## src/rtl/commons.sv

```systemverilog
// Project-wide datapath width shared by register-file blocks.
package commons;
    localparam int BITNESS = 32;
endpackage

```

## src/rtl/dreg_pkg.sv

```systemverilog
// Shared types and helpers for the data-register writeback path.
package dreg_pkg;
    import commons::*;

    localparam int WORD         = BITNESS;
    localparam int NREG         = 32;
    localparam int MIRROR_SPLIT = 16;

    typedef struct packed {
        logic [4:0]      addr;
        logic [WORD-1:0] data;
        logic [WORD-1:0] mask;
    } wb_entry_t;

    // Low registers are mirrored into the upper half, so a write there dirties both.
    function automatic logic [NREG-1:0] alias_bits(input logic [4:0] addr);
        logic [NREG-1:0] v;
        v       = '0;
        v[addr] = 1'b1;
        if (addr < 5'(MIRROR_SPLIT))
            v[addr + 5'(MIRROR_SPLIT)] = 1'b1;
        return v;
    endfunction
endpackage

```

## src/rtl/wb_fifo.sv

```systemverilog
// Small synchronous FIFO of writeback entries; exposes per-slot valid/addr for hazard tracking.
module wb_fifo
    import dreg_pkg::*;
#(
    parameter int DEPTH = 2,
    parameter int CW    = $clog2(DEPTH + 1)
) (
    input  logic                  clk,
    input  logic                  rst,
    input  logic                  push,
    input  wb_entry_t             push_entry,
    input  logic                  pop,
    output wb_entry_t             head,
    output logic [CW-1:0]         count,
    output logic [DEPTH-1:0]      ent_vld,
    output logic [DEPTH-1:0][4:0] ent_addr
);
    localparam int PW = (DEPTH > 1) ? $clog2(DEPTH) : 1;

    wb_entry_t         mem [DEPTH];
    logic [PW-1:0]     rd_ptr, wr_ptr;
    logic              do_push, do_pop;

    assign do_push = push && (count < CW'(DEPTH));
    assign do_pop  = pop && (count != '0);
    assign head    = mem[rd_ptr];

    always_comb begin
        for (int i = 0; i < DEPTH; i++)
            ent_addr[i] = mem[i].addr;
    end

    always_ff @(posedge clk) begin
        if (do_push)
            mem[wr_ptr] <= push_entry;
    end

    // Push and pop never target the same slot: that needs count 0 or DEPTH, where one is blocked.
    always_ff @(posedge clk or negedge rst) begin
        if (!rst) begin
            rd_ptr  <= '0;
            wr_ptr  <= '0;
            count   <= '0;
            ent_vld <= '0;
        end else begin
            if (do_push) begin
                ent_vld[wr_ptr] <= 1'b1;
                wr_ptr <= (wr_ptr == PW'(DEPTH - 1)) ? '0 : wr_ptr + 1'b1;
            end
            if (do_pop) begin
                ent_vld[rd_ptr] <= 1'b0;
                rd_ptr <= (rd_ptr == PW'(DEPTH - 1)) ? '0 : rd_ptr + 1'b1;
            end
            count <= count + CW'(do_push) - CW'(do_pop);
        end
    end
endmodule

```

## src/rtl/dreg_wb.sv

```systemverilog
// Writeback arbiter for the data register file: load beats beat ALU beats unless the ALU has
// lost STARVE arbitrations in a row; one registered masked write per cycle plus a pending map.
module dreg_wb
    import dreg_pkg::*;
#(
    parameter int DEPTH  = 2,
    parameter int STARVE = 3
) (
    input  logic            clk,
    input  logic            rst,
    input  logic            alu_valid,
    output logic            alu_ready,
    input  logic [4:0]      alu_addr,
    input  logic [WORD-1:0] alu_data,
    input  logic [WORD-1:0] alu_mask,
    input  logic            ld_valid,
    output logic            ld_ready,
    input  logic [4:0]      ld_addr,
    input  logic [WORD-1:0] ld_data,
    input  logic [WORD-1:0] ld_mask,
    output logic            w,
    output logic [4:0]      wa,
    output logic [WORD-1:0] wval,
    output logic [WORD-1:0] mask,
    output logic [NREG-1:0] pending,
    output logic            idle
);
    localparam int CW = $clog2(DEPTH + 1);
    localparam int SW = $clog2(STARVE + 2);

    wb_entry_t             alu_in, ld_in, alu_head, ld_head, sel;
    logic [CW-1:0]         alu_cnt, ld_cnt;
    logic [DEPTH-1:0]      alu_vld, ld_vld;
    logic [DEPTH-1:0][4:0] alu_ea, ld_ea;
    logic                  alu_ne, ld_ne, alu_win, ld_win, pop_any;
    logic [SW-1:0]         starve_cnt;
    logic [NREG-1:0]       pend_c;

    assign alu_in    = '{addr: alu_addr, data: alu_data, mask: alu_mask};
    assign ld_in     = '{addr: ld_addr, data: ld_data, mask: ld_mask};
    assign alu_ready = rst && (alu_cnt < CW'(DEPTH));
    assign ld_ready  = rst && (ld_cnt < CW'(DEPTH));

    assign alu_ne  = (alu_cnt != '0);
    assign ld_ne   = (ld_cnt != '0);
    assign alu_win = alu_ne && (!ld_ne || starve_cnt == SW'(STARVE));
    assign ld_win  = ld_ne && !alu_win;
    assign pop_any = alu_ne || ld_ne;
    assign sel     = alu_win ? alu_head : ld_head;

    wb_fifo #(.DEPTH(DEPTH)) u_alu_fifo (
        .clk(clk), .rst(rst), .push(alu_valid && alu_ready), .push_entry(alu_in),
        .pop(alu_win), .head(alu_head), .count(alu_cnt), .ent_vld(alu_vld), .ent_addr(alu_ea)
    );

    wb_fifo #(.DEPTH(DEPTH)) u_ld_fifo (
        .clk(clk), .rst(rst), .push(ld_valid && ld_ready), .push_entry(ld_in),
        .pop(ld_win), .head(ld_head), .count(ld_cnt), .ent_vld(ld_vld), .ent_addr(ld_ea)
    );

    always_comb begin
        pend_c = '0;
        for (int i = 0; i < DEPTH; i++) begin
            if (alu_vld[i]) pend_c = pend_c | alias_bits(alu_ea[i]);
            if (ld_vld[i])  pend_c = pend_c | alias_bits(ld_ea[i]);
        end
        if (w) pend_c = pend_c | alias_bits(wa);
    end
    assign pending = pend_c;
    assign idle    = !alu_ne && !ld_ne && !w;

    always_ff @(posedge clk or negedge rst) begin
        if (!rst) begin
            starve_cnt <= '0;
            w          <= 1'b0;
            wa         <= '0;
            wval       <= '0;
            mask       <= '0;
        end else begin
            if (alu_ne && ld_win)
                starve_cnt <= (starve_cnt == SW'(STARVE)) ? starve_cnt : starve_cnt + 1'b1;
            else
                starve_cnt <= '0;
            // A zero-mask entry still burns the slot but must not strobe the register file.
            if (pop_any) begin
                w    <= (sel.mask != '0);
                wa   <= sel.addr;
                wval <= sel.data;
                mask <= sel.mask;
            end else begin
                w <= 1'b0;
            end
        end
    end
endmodule

```

## config.mk

```make
export PLATFORM = asap7
export DESIGN_NAME = dreg_wb
export DESIGN_NICKNAME = d
export VERILOG_FILES = /design/src/rtl/commons.sv /design/src/rtl/dreg_pkg.sv /design/src/rtl/wb_fifo.sv /design/src/rtl/dreg_wb.sv
export SDC_FILE = /design/constraint.sdc
export NUM_CORES = 1
export LEC_CHECK = 0
export CORE_MARGIN = 1
export CORE_UTILIZATION = 45
export CORNER = TC
export DETAILED_ROUTE_END_ITERATION = 16
export DONT_BUFFER_PORTS = 1
export MAX_ROUTING_LAYER = M5
export PLACE_DENSITY = 0.64
export SYNTH_ARGS = -nofsm -noshare
export SYNTH_HDL_FRONTEND = slang
export SYNTH_SLANG_ARGS = --single-unit
```

## constraint.sdc

```tcl
# times in ps, capacitances in fF
create_clock -name clk -period 550 [get_ports clk]
set_clock_uncertainty 15 [all_clocks]
set_input_delay 27.5 -clock clk [delete_from_list [all_inputs] [get_ports clk]]
set_output_delay 27.5 -clock clk [all_outputs]
set_load 0.5 [all_outputs]
```

==> results of run 1 <==
==> report_power, final <==
group / leakage [nW] / switching, mW / internal (mW)
registers: 78.7 / 0.353 / 1.50
logic: 167 / 1.17 / 1.38
clock network: 12.9 / 0.289 / 0.299
total: 259 / 1.81 / 3.17
==> repair_timing <==
action,CTS,global route
setup buffers,0,0
hold buffers,424,430
hold endpoints to repair,364,279
==> sequential cells by signal (all words and copies together) (netlist names) <==
name and count:
u_alu_fifo.mem 138, u_ld_fifo.mem 138, mask 32, wval 32
wa 5, starve_cnt 3, u_alu_fifo.count 2, u_alu_fifo.ent_vld 2
u_ld_fifo.count 2, u_ld_fifo.ent_vld 2, u_alu_fifo.rd_ptr 1, u_alu_fifo.wr_ptr 1
u_ld_fifo.rd_ptr 1, u_ld_fifo.wr_ptr 1, w 1
==> worst max-delay path by stage <==
stage	startpoint	to	cells after the start
5_1_grt	u_alu_fifo.count[1]	idle	4
3_5_place_dp	u_alu_fifo.count[1]	u_alu_fifo.mem[1][5]	6
3_3_place_gp	u_alu_fifo.wr_ptr	u_alu_fifo.mem[0][49]	3
2_1_floorplan	u_alu_fifo.count[1]	mask[13]	6
4_1_cts	u_alu_fifo.count[1]	idle	4
6_report	u_alu_fifo.count[1]	idle	4
==> area by class of cell <==
type | instances | area share
clock inverter | 10 | 0.00356
clock buffer | 28 | 0.0234
tie | 85 | 0.0115
timing repair buffer | 876 | 0.201
multi-input combinational | 1248 | 0.371
tap | 174 | 0.0157
inverter | 189 | 0.0259
sequential | 361 | 0.348
==> metal layers <==
layer | up-vias | part of all wire
M1 | 8251 | -
M2 | 11600 | 0.36
M3 | 1491 | 0.51
M4 | 233 | 0.10
M5 | 0 | 0.033
M6 | 0 | 0
M7 | - | 0
==> cells in the mapped netlist (2+ instances only) <==
master and number:
AND4x1 26, BUFx12f 2, NAND2x2 2, INVx1 187
BUFx2 107, BUFx3 34, AO221x1 29, BUFx4f 3
OR3x1 61, XOR2x2 2, AO32x1 24, OA21x2 63
AND5x1 7, AND2x2 70, OR4x1 8, OR2x2 4
OR5x1 2, AOI21x1 29, AND3x1 104, BUFx6f 4
OA211x2 104, XNOR2x2 4, OAI21x1 2, DFFHQNx1 276
NAND2x1 102, AND5x2 3, AOI22x1 2, DFFASRHQNx1 85
NOR2x1 231, AO33x2 13, AO21x1 342, AO222x2 3
AND2x4 3
==> metrics by stage <==
step	setup WS (ps)	utilization	total power, mW
detailed placement	149	0.454	4.01
global placement	154	0.454	3.98
CTS	106	0.526	4.82
floorplan	248	-	3.80
global route	77.9	0.583	5.14
finish	101	0.583	4.98
==> cell usage in the layout, fill, tap and decap left out, drive strengths merged, types with 3 or more instances in the layout <==
cell / netlist / routed
BUF: 150 / 904
AO21: 343 / 343
DFFHQN: 276 / 276
NOR2: 231 / 231
INV: 189 / 198
AND3: 105 / 105
OA211: 104 / 104
NAND2: 104 / 104
DFFASRHQN: 85 / 85
TIEHI: 1 / 85
AND2: 73 / 73
OA21: 63 / 63
OR3: 61 / 61
AO221: 29 / 29
AOI21: 29 / 29
AND4: 26 / 26
AO32: 24 / 24
AO33: 13 / 13
AND5: 10 / 10
OR4: 8 / 8
XNOR2: 5 / 5
OR2: 4 / 4
AO222: 3 / 3
==> cell families (layout without fill, tap and decap cells) <==
family / count (synthesis) / count (layout)
xor gates and xnor gates: 7 / 7
DFF: 361 / 361
other: 1 / 85
and+or+nand+nor: 624 / 624
buffers and inverters: 339 / 1103
AOI/OAI and AO/OA: 617 / 617
==> critical path, cell delays in order, from the launching register on <==
cell and delay (ps):
DFFASRHQNx1 84, NAND2x2 72, NOR2x1 36, BUFx6f 53
AND2x2 45
==> impl_metrics.json, run 1 <==
{
  "grt_pass1_wl_mm": 9.86,
  "use_m4": 0.0287,
  "seqCellArea_sq_um": 113,
  "reg2reg_slack_ps": 106,
  "antenna_left": 0,
  "synth_top_area_frac": 0.318,
  "ys.warnings.count": 1,
  "cts_root_buf": "BUFx8",
  "min_to": "u_alu_fifo.mem[1][54]",
  "multiInputGateArea_sq_um": 120,
  "grt_start_max_net_pins": 118,
  "syn-cell-area_sq_um": 253,
  "use_m2": 0.259,
  "port_buffers": 0,
  "setup_viol": 0,
  "initialDrtViolationCount": 653,
  "htreeDepth": 1,
  "relSlewSlack": 0.232,
  "die_w_microns": 25.7,
  "cts_tree": "built",
  "viasPerCell": 7.26,
  "yosys.area_share.simple": 0.222,
  "fin_hold_ws_ps": 3.67,
  "cp_max_fo": 70,
  "drv_cap": 0,
  "yosys.area.top_type": "DFFHQNx1",
  "status": "finished, final reports clean",
  "cp.arrival_ps": 406,
  "final_cell_area_sq_um": 324,
  "ios": 247,
  "die_y_microns": 25.7,
  "grt_overflow": 0,
  "ys_seq_area_frac": 0.445,
  "synthFlopType": "DFFHQNx1",
  "syn_inst": 1949,
  "cp-start-kind": "flip-flop",
  "worstRegToRegCells": 8,
  "cp-end-kind": "output pin",
  "drv_slew": 0,
  "post-route-drc-count": 0,
  "ir_drop_v": 0.00492,
  "grt_pass1_vias": 17800,
  "tightest_slew_ps": 246,
  "instances_no_fill": 2971,
  "async_flop_share": 0.235,
  "drt-wirelength-per-cell_microns": 2.33,
  "fillers": 2777,
  "worstPathRequired_ps": 507,
  "clock_sinks": 361,
  "core-area_sq_um": 556,
  "dpl.hpwl_mm": 4.27,
  "p_leak_nw": 259,
  "drive_gt1_frac": 0.426,
  "rows": 87,
  "period_needed_ps": 449,
  "synth-adder-area-share": 0,
  "worstHoldPathCells": 6,
  "rsz0062_at_grt": "false",
  "clk_pin_slew_ps": 24,
  "dr_wl_m4_microns": 701,
  "wl_m2_mm": 2.46,
  "worstHoldStart": "alu_data[22]",
  "dp.cells": 2079,
  "synth_xor_area_frac": 0.00449,
  "drtPass1Iterations": 4,
  "cts_buffers": 21,
  "grt_usage": 0.150,
  "timing_worst_setup_path_type": "flip-flop to output pin",
  "synth_comb_area_leader": "compound AO/OA/AOI/OAI gates",
  "m3_wirelength_mm": 3.53,
  "m3_usage": 0.238,
  "nets": 2924,
  "synth.area.top_cells": "DFFHQNx1 (32%), DFFASRHQNx1 (13%), AO21x1 (12%)",
  "clkLatencyLatePin_ps": 94,
  "hold_viol": 0,
  "gp_congestion": 0.692,
  "synth_cell_types": 44,
  "vias": 21600,
  "die-area_sq_um": 662,
  "rr_endpoint": "u_alu_fifo.mem[1][58]",
  "gr-max-usage-layer": "M2",
  "timing.rr.start": "u_alu_fifo.count[1]",
  "wl_mm": 6.93,
  "fin_setup_tns_ps": 0,
  "post_dp_cell_area_sq_um": 252,
  "fin_crit_sh": 0.816,
  "area_delta_synth_final_pct": 27.7,
  "ys_ff_latch": 361,
  "cellPowerDensity_nw_per_um2": 15400,
  "synth_compound_area_frac": 0.247,
  "initial_core_util": 0.456,
  "cts.path.max_buffers": 3,
  "min_path_type": "primary input to flip-flop",
  "postSynthAreaPerCell_sq_um": 0.130,
  "max_freq_ghz": 2.23,
  "diodes": 0
}
Power figures use the tool's default switching activity.
==> run 2: changes to the inputs <==
--- a/config.mk
+++ b/config.mk
@@ -5,13 +5,14 @@
 export SDC_FILE = /design/constraint.sdc
 export NUM_CORES = 1
 export LEC_CHECK = 0
+export ABC_AREA = 1
 export CORE_MARGIN = 1
 export CORE_UTILIZATION = 45
 export CORNER = TC
 export DETAILED_ROUTE_END_ITERATION = 16
 export DONT_BUFFER_PORTS = 1
 export MAX_ROUTING_LAYER = M5
-export PLACE_DENSITY = 0.64
+export PLACE_DENSITY = 0.66
 export SYNTH_ARGS = -nofsm -noshare
 export SYNTH_HDL_FRONTEND = slang
 export SYNTH_SLANG_ARGS = --single-unit
==> constraint.sdc (replaced) <==
# times in ps, capacitances in fF
create_clock -name clk -period 360 [get_ports clk]
set_clock_uncertainty 15 [all_clocks]
set_input_delay 18 -clock clk [delete_from_list [all_inputs] [get_ports clk]]
set_output_delay 18 -clock clk [all_outputs]
set_load 0.5 [all_outputs]
==> run 2 against run 1 <==
Compared with the run above: synthesized cell count is 3.2% higher; worst hold slack worse by 2.1 ps; critical path type is now flip-flop to flip-flop; via count is 2.5% higher.
==> impl_metrics.json, run 2 <==
{
  "synthFlopType": "DFFHQNx1",
  "hold_viol": 0,
  "synth_top_area_frac": 0.313,
  "timing_worst_setup_path_type": "flip-flop to flip-flop",
  "fin_ws_ps": 6.00,
  "syn_inst": 2011,
  "cp-end-kind": "flip-flop",
  "cellPowerDensity_nw_per_um2": 22800,
  "port_buffers": 0,
  "ys_ff_latch": 361,
  "netlist_top_cells_count": "AO21x1 (286), DFFHQNx1 (276), NOR2x1 (276)",
  "cp-start-kind": "flip-flop",
  "yosys.area.top_type": "DFFHQNx1",
  "synth.most_common_cell": "AO21x1",
  "multiInputGateArea_sq_um": 128,
  "synth_cell_types": 26,
  "cts_tree": "built",
  "final_common_cell": "BUFx2",
  "synth.area.top_cells": "DFFHQNx1 (31%), DFFASRHQNx1 (13%), AO21x1 (9.7%)",
  "reg2reg_slack_ps": 6,
  "syn-cell-area_sq_um": 257,
  "gp_congestion": 0.688,
  "wl_mm": 7.32,
  "ys_seq_area_frac": 0.438,
  "setup_viol": 0,
  "drive_gt1_frac": 0.440,
  "post-route-drc-count": 0,
  "grt_pass1_wl_mm": 9.83,
  "area_delta_synth_final_pct": 32.5,
  "grt_usage": 0.149,
  "grt_overflow": 0,
  "htreeDepth": 1,
  "period_needed_ps": 354,
  "ios": 247,
  "cts_buffers": 21,
  "fillers": 2630,
  "dpl.hpwl_mm": 4.40,
  "core-area_sq_um": 567,
  "fin_util": 0.601,
  "drt-wirelength-per-cell_microns": 2.31,
  "instances_no_fill": 3173,
  "die_w_microns": 25.9,
  "rsz0062_at_grt": "true",
  "rows": 88,
  "p_leak_nw": 281,
  "viasPerCell": 6.97,
  "relSlewSlack": 0.307,
  "clkLatencyLatePin_ps": 90,
  "vias": 22100,
  "initialDrtViolationCount": 539,
  "status": "finished, final reports clean",
  "max_freq_ghz": 2.82,
  "worstPathRequired_ps": 411,
  "postSynthAreaPerCell_sq_um": 0.128,
  "tightest_slew_ps": 222,
  "async_flop_share": 0.235,
  "initial_core_util": 0.453,
  "mostFrequentLayoutCells": "BUFx2 (949), AO21x1 (286), NOR2x1 (274), DFFHQNx1 (270), NAND2x1 (225)",
  "die-area_sq_um": 671,
  "largestRegisters": "u_alu_fifo.mem (138), u_ld_fifo.mem (138)",
  "diodes": 0,
  "drtPass1Iterations": 5,
  "grt_start_max_net_pins": 86,
  "dp.cells": 2186,
  "cts.path.max_buffers": 3,
  "ir_drop_v": 0.00847,
  "clk_pin_slew_ps": 17,
  "grt_pass1_vias": 18000,
  "ys.warnings.count": 1,
  "dp_slack_ps": 14.7,
  "min_path_type": "primary input to flip-flop",
  "die_y_microns": 25.9,
  "drv_slew": 0,
  "fin_crit_sh": 0.983,
  "antenna_left": 0,
  "cp_max_fo": 22,
  "seqCellArea_sq_um": 113,
  "clock_sinks": 361,
  "nets": 3125,
  "cp.arrival_ps": 405,
  "cts_root_buf": "BUFx8",
  "drv_cap": 0
}
-- run 2: cell types whose count changed in the layout (fill, tap and decap cells not counted), moves of 19 or more --
cell / change
OA211x2: -102
NAND2x1: +123
BUFx2: +94
AO21x1: -56
OAI21x1: +82
OA22x2: +30
INVx2: +19
AOI21x1: -23
NOR2x1: +43
OR3x1: -30
AO221x1: -29
AND4x1: -26
INVx1: -35
OA21x2: +84
-- run 2: cells by family after synthesis --
group                     share of synthesized area
AOI/OAI and AO/OA                             0.236
xor gates and xnor gates                    0.00499
buffers and inverters                        0.0675
DFF                                           0.438
other                                      0.000170
and+or+nand+nor                               0.253
-- run 2: critical path: stages (launching register included) --
cell	delay (ps)
DFFASRHQNx1	69
NOR2x1	26
NAND2x1	21
AOI21x1	34
BUFx10	43
NAND2x1	20
NAND2x1	15
NAND2x1	18
NOR2x1	14
NAND2x1	15
NOR2x1	15
AOI21x1	12
-- run 2: worst paths after layout --
path,start,endpoint,depth (start not counted)
max,starve_cnt[0],w,11
min,ld_addr[0],u_ld_fifo.mem[1][64],6
max reg2reg,starve_cnt[0],w,11
min reg2reg,wval[7],wval[7],1
max in group asynchronous,rst,mask[2],6
min in group asynchronous,rst,wval[11],6
-- run 2: cell type report --
cell class                      instances  share of cell area
Timing Repair Buffer                  995               0.223
Clock buffer                           32              0.0221
Multi-Input combinational cell       1347               0.374
Tie cell                               85              0.0109
Tap cell                              176              0.0151
Clock inverter                          5             0.00116
Inverter                              172              0.0230
Sequential cell                       361               0.331
-- run 2: power breakdown --
group          internal (mW)  switching [mW]  leakage, nW
Combinational           2.12            2.11          191
Sequential              2.27           0.411         78.7
Clock                  0.436           0.419         11.9
-- run 2: repair_timing --
| action | in CTS | in global routing |
|---|---|---|
| setup buffers | 2 | 3 |
| hold buffers | 448 | 497 |
| hold endpoints to repair | 368 | 281 |
| setup endpoints to repair | 12 | 15 |
| pin swaps | 0 | 1 |
-- run 2: per-stage QoR --
step | power [mW] | cell area, sq um | hold slack (ps) | setup TNS, ps
final | 7.77 | 341 | 1.60 | 0
after global routing | 8.00 | 341 | -0.162 | -3.82
after CTS | 7.42 | 304 | -84.2 | 0
after detailed placement | 6.18 | 262 | -13.2 | 0
after global placement | 6.15 | 262 | -13.3 | 0
after floorplan | 5.72 | 261 | -18.2 | 0
-- run 2: layer usage --
layer | global-route usage | vias to the layer above | wire length [microns]
M1 | - | 8508 | -
M6 | - | 0 | 0
M4 | 0.0326 | 233 | 777
M5 | 0.0235 | 0 | 219
M3 | 0.237 | 1509 | 3790
M7 | - | - | 0
M2 | 0.262 | 11900 | 2540
==> run 3: changes to the inputs <==
--- a/config.mk
+++ b/config.mk
@@ -11,8 +11,10 @@
 export CORNER = TC
 export DETAILED_ROUTE_END_ITERATION = 16
 export DONT_BUFFER_PORTS = 1
+export GPL_ROUTABILITY_DRIVEN = 0
 export MAX_ROUTING_LAYER = M5
 export PLACE_DENSITY = 0.66
+export SKIP_LAST_GASP = 1
 export SYNTH_ARGS = -nofsm -noshare
 export SYNTH_HDL_FRONTEND = slang
 export SYNTH_SLANG_ARGS = --single-unit
==> constraint.sdc (replaced) <==
# times in ps, capacitances in fF
create_clock -name clk -period 360 [get_ports clk]
set_clock_uncertainty 15 [all_clocks]
set_input_delay 18 -clock clk [delete_from_list [all_inputs] [get_ports clk]]
set_output_delay 18 -clock clk [all_outputs]
set_load 10 [all_outputs]
==> run 3 against run 2 <==
Compared with the run above: the run now ends with setup timing unresolved; maximum frequency is 3.6% lower; worst setup slack worse by 13 ps; register-to-register slack lost 5 ps; largest cell class unchanged; highest routed layer unchanged; cell area grew 3.7%; critical path type is now flip-flop to output pin.
==> impl_metrics.json, run 3 (synthesized netlist as in run 2, its figures left out) <==
{
  "status": "finished, violations left",
  "violations": "setup timing",
  "htreeDepth": 1,
  "rsz0062_at_grt": "true",
  "cp_max_fo": 7,
  "viasPerCell": 6.91,
  "dpl.hpwl_mm": 4.46,
  "rr_endpoint": "u_ld_fifo.mem[0][14]",
  "grt_usage": 0.152,
  "area_delta_synth_final_pct": 37.5,
  "fin_hold_ws_ps": 0.879,
  "vias": 22700,
  "grt_start_max_net_pins": 86,
  "initial_core_util": 0.453,
  "drv_cap": 0,
  "cts_buffers": 21,
  "initialDrtViolationCount": 531,
  "cellPowerDensity_nw_per_um2": 24600,
  "hold_viol": 0,
  "clock_sinks": 361,
  "drv_slew": 0,
  "cts_root_buf": "BUFx8",
  "die_y_microns": 25.9,
  "worstPathRequired_ps": 327,
  "fin_setup_tns_ps": -22.6,
  "antenna_left": 0,
  "fin_util": 0.623,
  "drive_gt1_frac": 0.478,
  "reg2reg_slack_ps": 0.7,
  "worstRegToRegCells": 7,
  "grt_pass1_wl_mm": 10.1,
  "ir_drop_v": 0.00761,
  "dp_slack_ps": 5.90,
  "relSlewSlack": 0.268,
  "rows": 88,
  "grt_pass1_vias": 18600,
  "ios": 247,
  "cts.path.max_buffers": 3,
  "final_common_cell": "BUFx2",
  "max_freq_ghz": 2.72,
  "largestRegisters": "u_alu_fifo.mem (138), u_ld_fifo.mem (138)",
  "port_buffers": 0,
  "setup.worst_path.end": "pending[4]",
  "fillers": 2654,
  "diodes": 0,
  "clk_pin_slew_ps": 19,
  "clkLatencyLatePin_ps": 96,
  "tightest_slew_ps": 234,
  "drtPass1Iterations": 4,
  "grt_overflow": 0,
  "nets": 3241,
  "timing.rr.start": "u_ld_fifo.count[1]",
  "cp-start-kind": "flip-flop",
  "die-area_sq_um": 671,
  "cts_tree": "built",
  "cp-end-kind": "output pin",
  "cp-startpoint": "u_alu_fifo.mem[0][64]",
  "fin_ws_ps": -7.27,
  "die_w_microns": 25.9,
  "core-area_sq_um": 567,
  "post-route-drc-count": 0,
  "drt-wirelength-per-cell_microns": 2.27,
  "min_path_type": "primary input to flip-flop",
  "p_leak_nw": 300,
  "mostFrequentLayoutCells": "BUFx2 (986), AO21x1 (286), NOR2x1 (271), DFFHQNx1 (270), NAND2x1 (222)",
  "period_needed_ps": 367,
  "setup_viol": 5,
  "dp.cells": 2222,
  "instances_no_fill": 3290,
  "cp.arrival_ps": 334,
  "fin_crit_sh": 1.02,
  "timing_worst_setup_path_type": "flip-flop to output pin",
  "wl_mm": 7.48
}
-- run 3: cell types whose count changed in the layout (fill, tap and decap cells not counted), moves of 7 or more --
cell	delta
AND3x1	-11
AND3x2	+11
BUFx2	+37
BUFx3	+49
BUFx4f	+7
BUFx6f	+22
INVx1	-12
INVx2	+9
OR3x1	-18
OR3x2	+18
-- run 3: timing repair --
action | CTS | global route
hold endpoints to repair | 368 | 282
pin swaps | 18 | 38
setup buffers | 31 | 13
setup endpoints to repair | 32 | 59
hold buffers | 459 | 527
-- run 3: worst min-delay path by stage --
stage | cells after the start | slack [ps] | from | endpoint
6_report | 6 | 0.9 | alu_data[8] | u_alu_fifo.mem[0][40]
5_1_grt | 6 | -0.4 | alu_data[8] | u_alu_fifo.mem[0][40]
4_1_cts | 1 | -86 | ld_mask[4] | u_ld_fifo.mem[0][4]
3_5_place_dp | 0 | -11 | rst | wval[2]
3_3_place_gp | 0 | -12 | rst | wval[2]
2_1_floorplan | 0 | -18 | rst | mask[0]
-- run 3: worst max-delay path, stage by stage (launching register included) --
cell      delay [ps]
DFFHQNx2          62
BUFx6f            26
AND2x4            24
NAND2x2           17
NOR2x1            14
OR4x1             42
AO21x1            27
BUFx6f            24
-- run 3: cell type report --
cell class | instances | area [sq um] | area share
flip-flops and latches | 361 | 113 | 0.319
inverters | 172 | 8.05 | 0.0228
repair buffers | 1111 | 86.9 | 0.246
well taps | 176 | 5.13 | 0.0145
multi-input cells | 1347 | 129 | 0.364
clock inverters | 10 | 1.14 | 0.00322
clock buffers | 28 | 7.29 | 0.0206
tie cells | 85 | 3.72 | 0.0105
-- run 3: stage by stage --
stage	total power [mW]	cell area (sq um)
global placement	6.89	267
finish	8.69	354
CTS	8.31	313
floorplan	6.34	261
global route	8.92	354
detailed placement	6.93	267
-- run 3: power by group --
part           switching [mW]  total [mW]  internal (mW)
clock network           0.439       0.876          0.436
registers               0.408        2.68           2.27
logic                    2.81        5.14           2.32
total                    3.66        8.69           5.03
-- run 3: metal layers --
layer,vias to the layer above,wire length (microns),global-route usage
M1,8741,-,-
M2,12200,2550,0.270
M3,1579,3930,0.245
M4,223,790,0.0266
M5,0,210,0.0257
M6,0,0,-
M7,-,0,-
